### src/rtl/exu_lsu_ctrl.sv
// rtl/exu_lsu_ctrl.sv - load/store control between AGU, BIU and commit write-back
// In-order tag FIFO tracks outstanding bus transactions; one registered write-back entry.
module exu_lsu_ctrl #(
  parameter int XLEN       = 32,
  parameter int ADDR_SIZE  = 32,
  parameter int ITAG_WIDTH = 2,
  parameter int OUTS_DEPTH = 2
) (
  input  logic                          clk,
  input  logic                          rst_n,
  input  logic                          flush_req,
  input  logic                          agu_cmd_valid,
  output logic                          agu_cmd_ready,
  input  logic [ADDR_SIZE-1:0]          agu_cmd_addr,
  input  logic                          agu_cmd_read,
  input  logic [XLEN-1:0]               agu_cmd_wdata,
  input  logic [ITAG_WIDTH-1:0]         agu_cmd_itag,
  input  logic [1:0]                    agu_cmd_size,
  input  logic                          agu_cmd_usign,
  output logic                          biu_cmd_valid,
  input  logic                          biu_cmd_ready,
  output logic [ADDR_SIZE-1:0]          biu_cmd_addr,
  output logic                          biu_cmd_read,
  output logic [XLEN-1:0]               biu_cmd_wdata,
  output logic [3:0]                    biu_cmd_wmask,
  input  logic                          biu_rsp_valid,
  output logic                          biu_rsp_ready,
  input  logic [XLEN-1:0]               biu_rsp_rdata,
  input  logic                          biu_rsp_err,
  output logic                          lsu_o_valid,
  input  logic                          lsu_o_ready,
  output logic [XLEN-1:0]               lsu_o_wbck_wdat,
  output logic [ITAG_WIDTH-1:0]         lsu_o_wbck_itag,
  output logic                          lsu_o_wbck_err,
  output logic                          lsu_o_wbck_load,
  output logic [$clog2(OUTS_DEPTH):0]   lsu_outs_cnt
);

  localparam int PW = $clog2(OUTS_DEPTH);
  localparam int EW = ITAG_WIDTH + 6;
  localparam logic [PW:0] FULL_CNT = (PW+1)'(OUTS_DEPTH);
  localparam logic [PW:0] ONE      = (PW+1)'(1);

  logic [EW-1:0]         fifo_mem [OUTS_DEPTH];
  logic [PW:0]           wr_ptr, rd_ptr, cnt;
  logic                  fifo_full, push, pop;

  logic [ITAG_WIDTH-1:0] head_itag;
  logic                  head_read, head_usign;
  logic [1:0]            head_size, head_ofs;

  logic [XLEN-1:0]       sh, ld_data, wb_data_nxt;
  logic                  wb_vld;
  logic [XLEN-1:0]       wb_wdat;
  logic [ITAG_WIDTH-1:0] wb_itag;
  logic                  wb_err, wb_load;

  // Full blocks acceptance even if a pop lands in the same cycle (no bypass).
  assign fifo_full     = (cnt == FULL_CNT);
  assign biu_cmd_valid = agu_cmd_valid & ~fifo_full & ~flush_req;
  assign agu_cmd_ready = biu_cmd_ready & ~fifo_full & ~flush_req;
  assign push          = agu_cmd_valid & agu_cmd_ready;

  assign biu_cmd_addr  = {agu_cmd_addr[ADDR_SIZE-1:2], 2'b00};
  assign biu_cmd_read  = agu_cmd_read;
  assign biu_cmd_wdata = agu_cmd_wdata;

  always_comb begin
    biu_cmd_wmask = 4'b0000;
    if (!agu_cmd_read) begin
      case (agu_cmd_size)
        2'b00:   biu_cmd_wmask = 4'b0001 << agu_cmd_addr[1:0];
        2'b01:   biu_cmd_wmask = 4'b0011 << {agu_cmd_addr[1], 1'b0};
        default: biu_cmd_wmask = 4'b1111;
      endcase
    end
  end

  assign biu_rsp_ready = (cnt != '0) & (~wb_vld | lsu_o_ready);
  assign pop           = biu_rsp_valid & biu_rsp_ready;

  always_ff @(posedge clk) begin
    if (push) begin
      fifo_mem[wr_ptr[PW-1:0]] <= {agu_cmd_itag, agu_cmd_read, agu_cmd_size,
                                   agu_cmd_usign, agu_cmd_addr[1:0]};
    end
  end

  assign {head_itag, head_read, head_size, head_usign, head_ofs} = fifo_mem[rd_ptr[PW-1:0]];

  always_ff @(posedge clk or posedge rst_n) begin
    if (rst_n) begin
      wr_ptr <= '0;
      rd_ptr <= '0;
      cnt    <= '0;
    end else begin
      if (push) wr_ptr <= wr_ptr + ONE;
      if (pop)  rd_ptr <= rd_ptr + ONE;
      case ({push, pop})
        2'b10:   cnt <= cnt + ONE;
        2'b01:   cnt <= cnt - ONE;
        default: cnt <= cnt;
      endcase
    end
  end

  always_comb begin
    sh = biu_rsp_rdata >> {head_ofs, 3'b000};
    case (head_size)
      2'b00:   ld_data = {{(XLEN-8){sh[7] & ~head_usign}}, sh[7:0]};
      2'b01:   ld_data = {{(XLEN-16){sh[15] & ~head_usign}}, sh[15:0]};
      default: ld_data = sh;
    endcase
    wb_data_nxt = (head_read & ~biu_rsp_err) ? ld_data : '0;
  end

  // A pop while the buffer drains replaces the contents and keeps wb_vld high.
  always_ff @(posedge clk or posedge rst_n) begin
    if (rst_n) begin
      wb_vld  <= 1'b0;
      wb_wdat <= '0;
      wb_itag <= '0;
      wb_err  <= 1'b0;
      wb_load <= 1'b0;
    end else if (pop) begin
      wb_vld  <= 1'b1;
      wb_wdat <= wb_data_nxt;
      wb_itag <= head_itag;
      wb_err  <= biu_rsp_err;
      wb_load <= head_read;
    end else if (lsu_o_ready) begin
      wb_vld  <= 1'b0;
    end
  end

  assign lsu_o_valid     = wb_vld;
  assign lsu_o_wbck_wdat = wb_wdat;
  assign lsu_o_wbck_itag = wb_itag;
  assign lsu_o_wbck_err  = wb_err;
  assign lsu_o_wbck_load = wb_load;
  assign lsu_outs_cnt    = cnt;

endmodule

### config.mk
export PLATFORM = ihp-sg13g2
export DESIGN_NAME = exu_lsu_ctrl
export DESIGN_NICKNAME = d
export VERILOG_FILES = /design/src/rtl/exu_lsu_ctrl.sv
export SDC_FILE = /design/constraint.sdc
export NUM_CORES = 1
export LEC_CHECK = 0
export CORE_MARGIN = 20
export CORE_UTILIZATION = 40
export CTS_CLUSTER_DIAMETER = 30
export DETAILED_ROUTE_END_ITERATION = 16
export DONT_BUFFER_PORTS = 1
export GPL_ROUTABILITY_DRIVEN = 0
export MAX_ROUTING_LAYER = Metal4
export PLACE_DENSITY = 0.67
export SLEW_MARGIN = 20
export SYNTH_ARGS = -nofsm -noshare
export SYNTH_HDL_FRONTEND = slang
export SYNTH_SLANG_ARGS = --single-unit
### constraint.sdc
create_clock -name clk -period 1.3 [get_ports clk]
set_clock_uncertainty 0.2 [all_clocks]
set_input_delay 0.26 -clock clk [delete_from_list [all_inputs] [get_ports clk]]
set_output_delay 0.26 -clock clk [all_outputs]
set_load 0.02 [all_outputs]
* Yosys cells after proc, flatten, opt, wreduce, memory -nomap -nowiden
Memories as Yosys holds them, arrays and structs flattened. Index checks and enable logic that the tools add are counted. W data, S select, Z words.
Word-level totals: RAM bits 16, register bits 43, memories 1, word-level logic and storage cells 51, output and inout bits 111
Operators by class: reduce and logical (&&, ||, !) cells 5, mux-type cells 9, bitwise logic cells 16, equal/unequal tests 5, shifts and indexed selects 3, $add $sub $neg 4
Memory list:
- fifo_mem | words 2, bits a word 8, read ports 1, clocked after memory_dff 0, write ports 1, RTL line 44 | logic [EW-1:0] fifo_mem [OUTS_DEPTH];
Operator list (count):
- $pmux W32 S2 | 1
- $mux W32 | 1
- $shr A32 B5 Y32 | 1
- $and A1 B1 Y1 | 10
- $pmux W4 S2 | 1
- $add A2 B1 Y2 const B | 3
- $eq A2 B1 Y1 const B | 3
- $reduce_bool A2 Y1 | 3
- $not A1 Y1 | 5
- $eq A2 B2 Y1 const B | 2
- $logic_not A2 Y1 | 2
- $mux W1 | 4
- $mux W4 | 1
- $pmux W2 S2 | 1
- $shl A1 B2 Y4 const A | 1
- $shl A2 B2 Y4 const A | 1
- $sub A2 B1 Y2 const B | 1
- $or A1 B1 Y1 | 1

* Logic depth before layout (Yosys ltp)
Gate-level depths: netlist (run 1).
word-level depth 7, mapped depth 9, gate-level depth less buffers 5

* Least setup slack after synthesis (run 1)
No wires, ideal clock.
path type flip-flop to flip-flop, start point reg cnt[0], in the netlist lsu_outs_cnt[0], end point reg wb_wdat[16], in the netlist lsu_o_wbck_wdat[16], stages on the path, launching flop included 7, arrival 1.103 ns, path slack -0.132 ns, path buffers 1, required time 0.972 ns, period minus slack after synthesis 1.432 ns, library setup time 0.128 ns, path through dfrbpq_1 nor2_1 nand3b_1 buf_1 nor3_1 a22oi_1 o21ai_1
Between the ends: cells in the longest elaborated chain, start to end 3
RTL lines:
- from (decl) | RTL line 45 | logic [PW:0] wr_ptr, rd_ptr, cnt;
- from (signal assigned) | RTL line 100 | 2'b10: cnt <= cnt + ONE;
- from (signal assigned) | RTL line 101 | 2'b01: cnt <= cnt - ONE;
- from (signal assigned) | RTL line 102 | default: cnt <= cnt;
- $reduce_bool A2 Y1 | RTL line 79 | assign biu_rsp_ready = (cnt != '0) & (~wb_vld | lsu_o_ready);
- $and A1 B1 Y1 | RTL line 79
- $and A1 B1 Y1 | RTL line 80 | assign pop = biu_rsp_valid & biu_rsp_ready;
- to (signal assigned) | RTL line 127 | wb_wdat <= wb_data_nxt;
- to (decl) | RTL line 54 | logic [XLEN-1:0] wb_wdat;
Every way passes these cells. A chain may end at the register's enable or synchronous reset.

* Worst setup path after layout (run 1)
start point reg rd_ptr[0], end point reg wb_wdat[18], in the netlist lsu_o_wbck_wdat[18]
Between the ends: cells in the longest elaborated chain, start to end 5
RTL lines:
- from (decl) | RTL line 45
- from (signal assigned) | RTL line 98 | if (pop) rd_ptr <= rd_ptr + ONE;
- $mem_v2 Z2 W8 (*)
- $shr A32 B5 Y32 / $not A1 Y1 (equally long branches) | RTL line 108, 110, 111
- $and A1 B1 Y1, on equally long branches | RTL line 111, 110
- $pmux W32 S2 | RTL line 109 | case (head_size)
- $mux W32 (*) | RTL line 114 | wb_data_nxt = (head_read & ~biu_rsp_err) ? ld_data : '0;
Every way passes the cells marked *; elsewhere a longest branch is shown, timed or not.

==> flow_metrics.env, run 1 <==
export IMPL_yosysMostFrequentCell="buf_1"
export IMPL_cp_start_kind="flip-flop"
export IMPL_yosys_top_cells_count="buf_1, dfrbpq_1, mux2_1, o21ai_1, a22oi_1"
export IMPL_numCtsBuffers=17
export IMPL_antenna_found_initial=0
export IMPL_row_count=31
export IMPL_die_w_um=163
export IMPL_arrival_ps=1450
export IMPL_hold_viol=0
export IMPL_synth_area_mux_share_pct=14.7
export IMPL_synthTopCellsByArea="dfrbpq_1, mux2_1, buf_1, o21ai_1, a22oi_1"
export IMPL_synth_xor_area_share_pct=1.20
export IMPL_cts_tree="done"
export IMPL_yosysWarnings=1
export IMPL_area_growth_pct=22.1
export IMPL_initial_core_util_pct=42.1
export IMPL_max_slew_margin_pct=90.3
export IMPL_yosysSeqAreaShare_pct=46.1
export IMPL_netlist_area_mm2=0.00606
export IMPL_power_leakage_nw=486
export IMPL_synthCells=383
export IMPL_maxCapViolCount=0
export IMPL_ant_nets=0
export IMPL_rr_worst_depth=8
export IMPL_core_area_mm2=0.0144
export IMPL_dp_worst_setup_slack_ps=-124
export IMPL_viasPerCell=6.31
export IMPL_grt_pass1_vias=3034
export IMPL_ios=221
export IMPL_synth_cell_types=30
export IMPL_die_area_mm2=0.0266
export IMPL_violations="fanout limit, setup timing"
export IMPL_io_buffers=0
export IMPL_crit_required_ps=1300
export IMPL_ir_worst_vdd_uv=14700
export IMPL_insertion_delay_ps=330
export IMPL_finalMaxSlewViolations=0
export IMPL_routed_wl_mm=14.3
export IMPL_drv_fanout=1
export IMPL_endpoint_kind="flip-flop"
export IMPL_grt_first_pass_wirelength_mm=21.0
export IMPL_place_hpwl_mm=10.8
export IMPL_yosys_area_top_type_share_pct=46.1
export IMPL_clk_path_buf_depth=2
export IMPL_final_cells=458
export IMPL_fmax_mhz=689
export IMPL_fin_crit_sh_pct=112
export IMPL_drt_initial_drc_count=150
export IMPL_fin_ws_ps=-152
export IMPL_drive_gt1_share_pct=15.5
export IMPL_routed_via_count=2892
export IMPL_critPathKind="flip-flop to flip-flop"
export IMPL_timing_rr_end="lsu_o_wbck_wdat[18]"
export IMPL_setup_viol=31
export IMPL_wl_per_cell_um=31.2
export IMPL_yosys_area_share_simple_pct=9.22
export IMPL_clkSlewWorstSetupHoldPaths_ps=30
export IMPL_dr_pass1_iters=4
export IMPL_r2r_slack_ps=-150
export IMPL_cts_sink_count=57
export IMPL_fp_dieH_um=163
export IMPL_synth_seq_cells=57
export IMPL_status="finished with violations"
export IMPL_num_nets_final=563
export IMPL_dpl_cell_count=388
export IMPL_n_antenna_cell=0
export IMPL_synth_compound_area_share_pct=14.5
export IMPL_rsz0062_at_grt="yes"
export IMPL_tap_cells=0
export IMPL_htreeDepth=4
export IMPL_min_path_type="primary input to asynchronous set/reset pin"
export IMPL_cp_max_fo=8
export IMPL_layout_min_cycle_time_ps=1450
export IMPL_p_per_area_mw_per_mm2=1210
export IMPL_overflow=0
export IMPL_finalPower_mw=8.99
export IMPL_drt_drc_violations_left=0
export IMPL_tightest_slew_ps=243
export IMPL_synth_comb_area_leader="multiplexers"
export IMPL_ctsRootBufferMaster="buf_4"
export IMPL_worstReg2RegStart="rd_ptr[0]"
export IMPL_grt_max_degree=17
export IMPL_syn_area_per_cell_um2=15.8
export IMPL_synth_area_leader_cell="dfrbpq_1"
export IMPL_synth_flop_cell="dfrbpq_1"
export IMPL_grt_total_usage_pct=10.0
export IMPL_finalCoreUtilization_pct=51.4
-- report_power, final --
| part | switching [mW] | total [mW] | internal, mW |
|---|---|---|---|
| registers | 0.674 | 4.18 | 3.51 |
| clock network | 0.533 | 1.48 | 0.942 |
| logic | 1.51 | 3.33 | 1.81 |
| total | 2.72 | 8.99 | 6.26 |
-- area by class of cell --
cell class                 count  area [µm²]
clock inverter                 7        38.1
timing repair buffer         121        1410
clock buffer                  17         392
tie                           18         131
fill                         829        7000
inverter                      32         178
sequential                    57        2800
multi-input combinational    206        2450
-- worst max-delay path, stage by stage (launching register included) --
cell	delay, ps
dfrbpq_2	200
mux2_2	200
buf_1	90
or2_1	120
a22oi_1	110
a22oi_1	110
buf_4	110
buf_8	90
o21ai_1	80
-- worst max-delay path by stage --
stage | start | endpoint | slack [ps] | cells past startpoint
floorplan | rd_ptr[0] | lsu_o_wbck_wdat[16] | -90 | 8
global placement | rd_ptr[0] | lsu_o_wbck_wdat[2] | -60 | 7
detailed placement | rd_ptr[0] | lsu_o_wbck_wdat[21] | -120 | 7
CTS | rd_ptr[0] | lsu_o_wbck_wdat[18] | -110 | 7
global route | rd_ptr[0] | lsu_o_wbck_wdat[25] | -220 | 7
finish | rd_ptr[0] | lsu_o_wbck_wdat[18] | -150 | 8
-- logic make-up (layout without fill, tap and decap cells) --
family / Yosys count / count (layout)
AO/OA/AOI/OAI: 89 / 89
XOR/XNOR: 5 / 5
buffers and inverters: 118 / 177
flip-flops: 57 / 57
multiplexers: 49 / 49
other: 2 / 18
AND/OR/NAND/NOR: 63 / 63
-- routing by layer --
layer / up-vias / routed length (µm) / global-route usage [%]
Metal1: 1427 / - / -
Metal2: 1333 / 7090 / 17.0
Metal3: 132 / 6660 / 11.9
Metal4: 0 / 561 / 0.551
Metal5: - / 0 / -
-- cells in the final DEF (no fill, tap or decap), drive strengths merged, types with 10 or more instances in the layout --
master and n:
mux2 49, o21ai 41, buf 111, nor2 10, tiehi 16, inv 39
a22oi 34, dfrbpq 57, a21oi 12, nand2 18, dlygate4sd3 27
-- registers in the layout, summed over array words and instances, names as in the netlist --
signal           count
lsu_o_wbck_load      1
lsu_o_wbck_wdat     32
lsu_o_wbck_err       1
lsu_o_wbck_itag      2
wr_ptr               1
lsu_outs_cnt         2
rd_ptr               1
lsu_o_valid          1
fifo_mem            16
-- per-stage QoR --
stage	cell area, µm²	TNS [ps]	hold WS, ps
finish	7400	-3720	11.0
global route	7400	-5550	7.76
CTS	7220	-2270	0.0575
detailed placement	6220	-2250	93.6
global placement	6220	-1050	86.8
floorplan	6210	-1730	71.4
-- what timing repair did --
action | 4_1_cts | 5_1_grt
hold buffers | 27 | 0
pin swaps | 3 | 9
resized for setup | 14 | 20
endpoints found under the hold margin | 36 | 0
setup endpoints to repair | 34 | 39
setup buffers | 8 | 12
No activity file was read; power rests on OpenSTA's default activity.
==> run 2, diff against run 1 <==
- CTS_BUF_LIST: unset -> sg13g2_buf_8
==> flow_metrics.env, run 2 (synthesized netlist as in run 1, its figures left out) <==
export IMPL_status="finished with violations"
export IMPL_violations="fanout limit, setup timing"
export IMPL_clkSlewWorstSetupHoldPaths_ps=30
export IMPL_maxCapViolCount=0
export IMPL_n_antenna_cell=0
export IMPL_cts_tree="done"
export IMPL_metal3_usage_pct=11.6
export IMPL_regArea_mm2=0.00280
export IMPL_fin_crit_sh_pct=113
export IMPL_viasPerCell=6.35
export IMPL_tap_cells=0
export IMPL_fin_ws_ps=-167
export IMPL_layout_common_cells="buf_1, dfrbpq_1, mux2_1, o21ai_1, inv_1"
export IMPL_busiest_layer="Metal2"
export IMPL_cp_common_cell="a22oi_1"
export IMPL_antenna_found_initial=0
export IMPL_rsz0062_at_grt="yes"
export IMPL_wl_per_cell_um=31.1
export IMPL_arrival_ps=1360
export IMPL_clk_path_buf_depth=2
export IMPL_wl_metal3_mm=6.42
export IMPL_routed_via_count=2827
export IMPL_setup_viol=31
export IMPL_grt_total_usage_pct=9.76
export IMPL_numCtsBuffers=17
export IMPL_drv_fanout=1
export IMPL_drt_drc_violations_left=0
export IMPL_min_delay_start="agu_cmd_valid"
export IMPL_wl_metal4_um=763
export IMPL_grtUsagemetal2_pct=16.5
export IMPL_num_nets_final=550
export IMPL_largest_reg_flops=32
export IMPL_ctsRootBufferMaster="buf_8"
export IMPL_timing_rr_end="lsu_o_wbck_wdat[18]"
export IMPL_grtUsagemetal4_pct=0.551
export IMPL_layout_min_cycle_time_ps=1470
export IMPL_place_hpwl_mm=10.8
export IMPL_nFillCells=842
export IMPL_grt_pass1_vias=2987
export IMPL_area_growth_pct=18.4
export IMPL_min_path_type="primary input to flip-flop"
export IMPL_whs_ps=27.9
export IMPL_io_buffers=0
export IMPL_rr_worst_depth=8
export IMPL_cts_sink_count=57
export IMPL_ios=221
export IMPL_dp_worst_setup_slack_ps=-124
export IMPL_p_per_area_mw_per_mm2=1240
export IMPL_max_stage_delay_ps=200
export IMPL_finalMaxSlewViolations=0
export IMPL_final_cell_area_mm2=0.00717
export IMPL_insertion_delay_ps=220
export IMPL_grt_max_degree=17
export IMPL_hold_viol=0
export IMPL_tightest_slew_ps=235
export IMPL_r2r_slack_ps=-170
export IMPL_ant_nets=0
export IMPL_layout_commonest_cell="buf_1"
export IMPL_fmax_mhz=682
export IMPL_dr_pass1_iters=4
export IMPL_htreeDepth=4
export IMPL_power_leakage_nw=495
export IMPL_drt_initial_drc_count=171
export IMPL_fp_dieH_um=163
export IMPL_multi_input_area_mm2=0.00243
export IMPL_die_area_mm2=0.0266
export IMPL_routed_wl_mm=13.8
export IMPL_critPathKind="flip-flop to flip-flop"
export IMPL_die_w_um=163
export IMPL_ir_worst_vdd_uv=16000
export IMPL_postPlaceCellArea_mm2=0.00622
export IMPL_row_count=31
export IMPL_initial_core_util_pct=42.1
export IMPL_overflow=0
export IMPL_cp_max_fo=8
export IMPL_hold_depth=3
export IMPL_cp_start_kind="flip-flop"
export IMPL_wl_metal2_mm=6.65
export IMPL_max_slew_margin_pct=90.6
export IMPL_endpoint_kind="flip-flop"
export IMPL_core_area_mm2=0.0144
export IMPL_crit_chain="mux2_2, buf_1, or2_1, a22oi_1, a22oi_1, buf_4, buf_8, o21ai_1"
export IMPL_worstReg2RegStart="rd_ptr[0]"
export IMPL_worst_path_max_delay_cell="dfrbpq_2"
export IMPL_crit_required_ps=1190
export IMPL_min_to="lsu_outs_cnt[1]"
export IMPL_drive_gt1_share_pct=14.4
export IMPL_grt_first_pass_wirelength_mm=20.5
[run 2: changes by cell type in the layout (fill, tap and decap cells not counted), sizes merged]
| cell | previous run | this run |
|---|---|---|
| dlygate4sd3 | 27 | 18 |
| buf | 111 | 107 |
[run 2: where the power goes]
group / total [mW] / switching [mW] / internal (mW)
Combinational: 3.25 / 1.49 / 1.75
Clock: 1.49 / 0.530 / 0.964
Sequential: 4.19 / 0.672 / 3.51
Total: 8.93 / 2.69 / 6.23
[run 2: final cells by class]
class | instances | share of cell area (%)
multi-input combinational | 206 | 33.9
clock inverter | 7 | 0.531
inverter | 32 | 2.48
clock buffer | 17 | 5.59
sequential | 57 | 39.0
timing repair buffer | 108 | 16.7
tie | 18 | 1.82
[run 2: how the worst max path moves through the flow]
stage / startpoint / to / slack [ps] / cells after the start
2_1_floorplan: rd_ptr[0] / lsu_o_wbck_wdat[16] / -90 / 8
3_3_place_gp: rd_ptr[0] / lsu_o_wbck_wdat[2] / -60 / 7
3_5_place_dp: rd_ptr[0] / lsu_o_wbck_wdat[21] / -120 / 7
4_1_cts: rd_ptr[0] / lsu_o_wbck_wdat[18] / -100 / 7
5_1_grt: rd_ptr[0] / lsu_o_wbck_wdat[25] / -220 / 7
6_report: rd_ptr[0] / lsu_o_wbck_wdat[18] / -170 / 8
[run 2: critical path: cells and delay by family, from the launching register on]
family                 cells  cell delay, ps
multiplexers               1             200
flip-flops                 1             200
AND/OR/NAND/NOR            1             120
AO/OA/AOI/OAI              3             310
buffers and inverters      3             300
[run 2: what timing repair did]
action                                  in CTS  in global routing
gates resized for setup                      8                 15
endpoints found under the setup margin      31                 42
endpoints found under the hold margin       25                  0
setup buffers                                6                 10
pin swaps                                    2                  5
hold buffers                                18                  0
[run 2: per-stage QoR]
step / instances / util [%] / TNS, ps / total power, mW
after global routing: 445 / 49.8 / -5370 / 9.37
after global placement: 388 / 43.2 / -1050 / 7.01
after floorplan: 399 / - / -1730 / 6.27
after CTS: 436 / 48.9 / -2170 / 8.81
after detailed placement: 388 / 43.2 / -2250 / 7.10
final: 445 / 49.8 / -3720 / 8.93
[run 2: per-layer routing]
layer	vias up	part of all wire, %
Metal2	1282	48
Metal3	143	46
Metal1	1402	-
Metal5	-	0
Metal4	0	5.5
==> run 3, diff against run 2 <==
==> constraint.sdc (replaced) <==
create_clock -name clk -period 1.3 [get_ports clk]
set_clock_uncertainty 0.2 [all_clocks]
set_input_delay 0.065 -clock clk [delete_from_list [all_inputs] [get_ports clk]]
set_output_delay 0.065 -clock clk [all_outputs]
set_load 0.02 [all_outputs]
==> flow_metrics.env, run 3 (synthesized netlist as in run 1, its figures left out) <==
export IMPL_status="finished with violations"
export IMPL_violations="fanout limit, setup timing"
export IMPL_ant_nets=0
export IMPL_cp_max_fo=7
export IMPL_tap_cells=0
export IMPL_insertion_delay_ps=220
export IMPL_rsz0062_at_grt="yes"
export IMPL_ir_worst_vdd_uv=25700
export IMPL_ios=221
export IMPL_p_sw_mw=2.86
export IMPL_hold_viol=0
export IMPL_final_cell_area_mm2=0.00867
export IMPL_dp_worst_setup_slack_ps=-134
export IMPL_dr_pass1_iters=4
export IMPL_arrival_ps=1340
export IMPL_routed_via_count=3045
export IMPL_fin_crit_sh_pct=112
export IMPL_row_count=31
export IMPL_timing_rr_end="lsu_o_wbck_wdat[19]"
export IMPL_setup_tns_ps=-3170
export IMPL_crit_required_ps=1190
export IMPL_numCtsBuffers=17
export IMPL_clkSlewWorstSetupHoldPaths_ps=30
export IMPL_clk_path_buf_depth=2
export IMPL_drv_fanout=1
export IMPL_die_w_um=163
export IMPL_grt_pass1_vias=3122
export IMPL_setup_viol=32
export IMPL_place_hpwl_mm=10.7
export IMPL_p_per_area_mw_per_mm2=1080
export IMPL_wl_metal4_um=289
export IMPL_viasPerCell=5.68
export IMPL_wl_metal3_mm=7.65
export IMPL_clkPwrFrac_pct=16.5
export IMPL_routed_wl_mm=17.8
export IMPL_max_slew_margin_pct=90.3
export IMPL_cts_tree="done"
export IMPL_maxCapViolCount=0
export IMPL_cp_start_kind="flip-flop"
export IMPL_grt_first_pass_wirelength_mm=24.9
export IMPL_layout_commonest_cell="dlygate4sd3_1"
export IMPL_min_path_type="primary input to flip-flop"
export IMPL_rr_worst_depth=7
export IMPL_fin_ws_ps=-150
export IMPL_wl_per_cell_um=33.2
export IMPL_cts_sink_count=57
export IMPL_largest_reg_flops=32
export IMPL_p_comb_share_pct=38.5
export IMPL_layout_common_cells="dlygate4sd3_1, dfrbpq_1, buf_1, mux2_1, inv_1"
export IMPL_initial_core_util_pct=42.1
export IMPL_drt_drc_violations_left=0
export IMPL_drive_gt1_share_pct=11.2
export IMPL_fp_dieH_um=163
export IMPL_final_cells=536
export IMPL_fmax_mhz=689
export IMPL_endpoint_kind="flip-flop"
export IMPL_die_area_mm2=0.0266
export IMPL_htreeDepth=4
export IMPL_r2r_slack_ps=-150
export IMPL_core_area_mm2=0.0144
export IMPL_io_buffers=0
export IMPL_n_antenna_cell=0
export IMPL_dpl_cell_count=388
export IMPL_grt_total_usage_pct=12.0
export IMPL_drt_initial_drc_count=173
export IMPL_num_nets_final=633
export IMPL_tightest_slew_ps=244
export IMPL_antenna_found_initial=0
export IMPL_wl_metal2_mm=9.83
export IMPL_overflow=0
export IMPL_finalCoreUtilization_pct=60.2
export IMPL_layout_min_cycle_time_ps=1450
export IMPL_grt_max_degree=17
export IMPL_postPlaceCellArea_mm2=0.00625
export IMPL_finalMaxSlewViolations=0
export IMPL_min_delay_start="biu_rsp_rdata[28]"
export IMPL_min_to="lsu_o_wbck_wdat[12]"
export IMPL_area_growth_pct=43.1
export IMPL_p_sw_share_pct=30.5
export IMPL_ctsRootBufferMaster="buf_8"
export IMPL_hold_depth=5
export IMPL_share_seq_of_total_power_pct=45.0
export IMPL_power_leakage_nw=438
export IMPL_worstReg2RegStart="rd_ptr[0]"
export IMPL_critPathKind="flip-flop to flip-flop"
export IMPL_intPower_mw=6.51
[run 3: cell types whose count changed in the layout (fill, tap and decap cells not counted), sizes merged]
cell         before  now
inv              39   47
buf             107  101
dlygate4sd3      18  107
[run 3: what timing repair did]
| item | in CTS | in global routing |
|---|---|---|
| pin swaps | 9 | 12 |
| endpoints found under the setup margin | 31 | 39 |
| hold buffers | 101 | 6 |
| setup buffers | 9 | 1 |
| resized for setup | 10 | 11 |
| endpoints found under the hold margin | 123 | 6 |
[run 3: area by class of cell]
cell class	instances	area (µm²)
Fill cell	741	5730
Multi-Input combinational cell	206	2420
Timing Repair Buffer	191	2670
Inverter	32	174
Clock inverter	15	81.6
Sequential cell	57	2800
Tie cell	18	131
Clock buffer	17	401
[run 3: how the worst max path moves through the flow]
stage	start	end	slack (ps)
final	rd_ptr[0]	lsu_o_wbck_wdat[19]	-150
after global routing	fifo_mem[0][0]	lsu_o_wbck_wdat[21]	-220
after CTS	rd_ptr[0]	lsu_o_wbck_wdat[21]	-130
after detailed placement	fifo_mem[0][0]	lsu_o_wbck_wdat[26]	-130
after global placement	rd_ptr[0]	lsu_o_wbck_wdat[14]	-60
after floorplan	rd_ptr[0]	lsu_o_wbck_wdat[16]	-90
[run 3: layer usage]
| layer | track usage [%] | vias up | share of wire, % |
|---|---|---|---|
| Metal5 | - | - | 0 |
| Metal4 | 0.138 | 0 | 1.6 |
| Metal3 | 13.4 | 62 | 43 |
| Metal2 | 22.1 | 1401 | 55 |
| Metal1 | - | 1582 | - |
[run 3: metrics by stage]
stage / power, mW / hold slack, ps
global placement: 7.10 / -69.9
floorplan: 6.27 / -39.4
detailed placement: 7.19 / -69.9
global route: 9.81 / 1.38
CTS: 9.24 / -68.9
finish: 9.37 / 0.0952
[run 3: worst max-delay path: stages (launching register included)]
cell      delay [ps]
dfrbpq_2         190
mux2_2           200
or2_1            120
a221oi_1         190
a22oi_1          110
buf_4            120
buf_8             90
o21ai_1           90
[run 3: power groups by stage]
stage	registers (mW)	logic, mW	clock network, mW
after floorplan	4.07	2.20	0
after global placement	4.23	2.88	0
after detailed placement	4.24	2.95	0
after CTS	4.23	3.45	1.55
after global routing	4.30	3.85	1.66
final	4.21	3.61	1.54
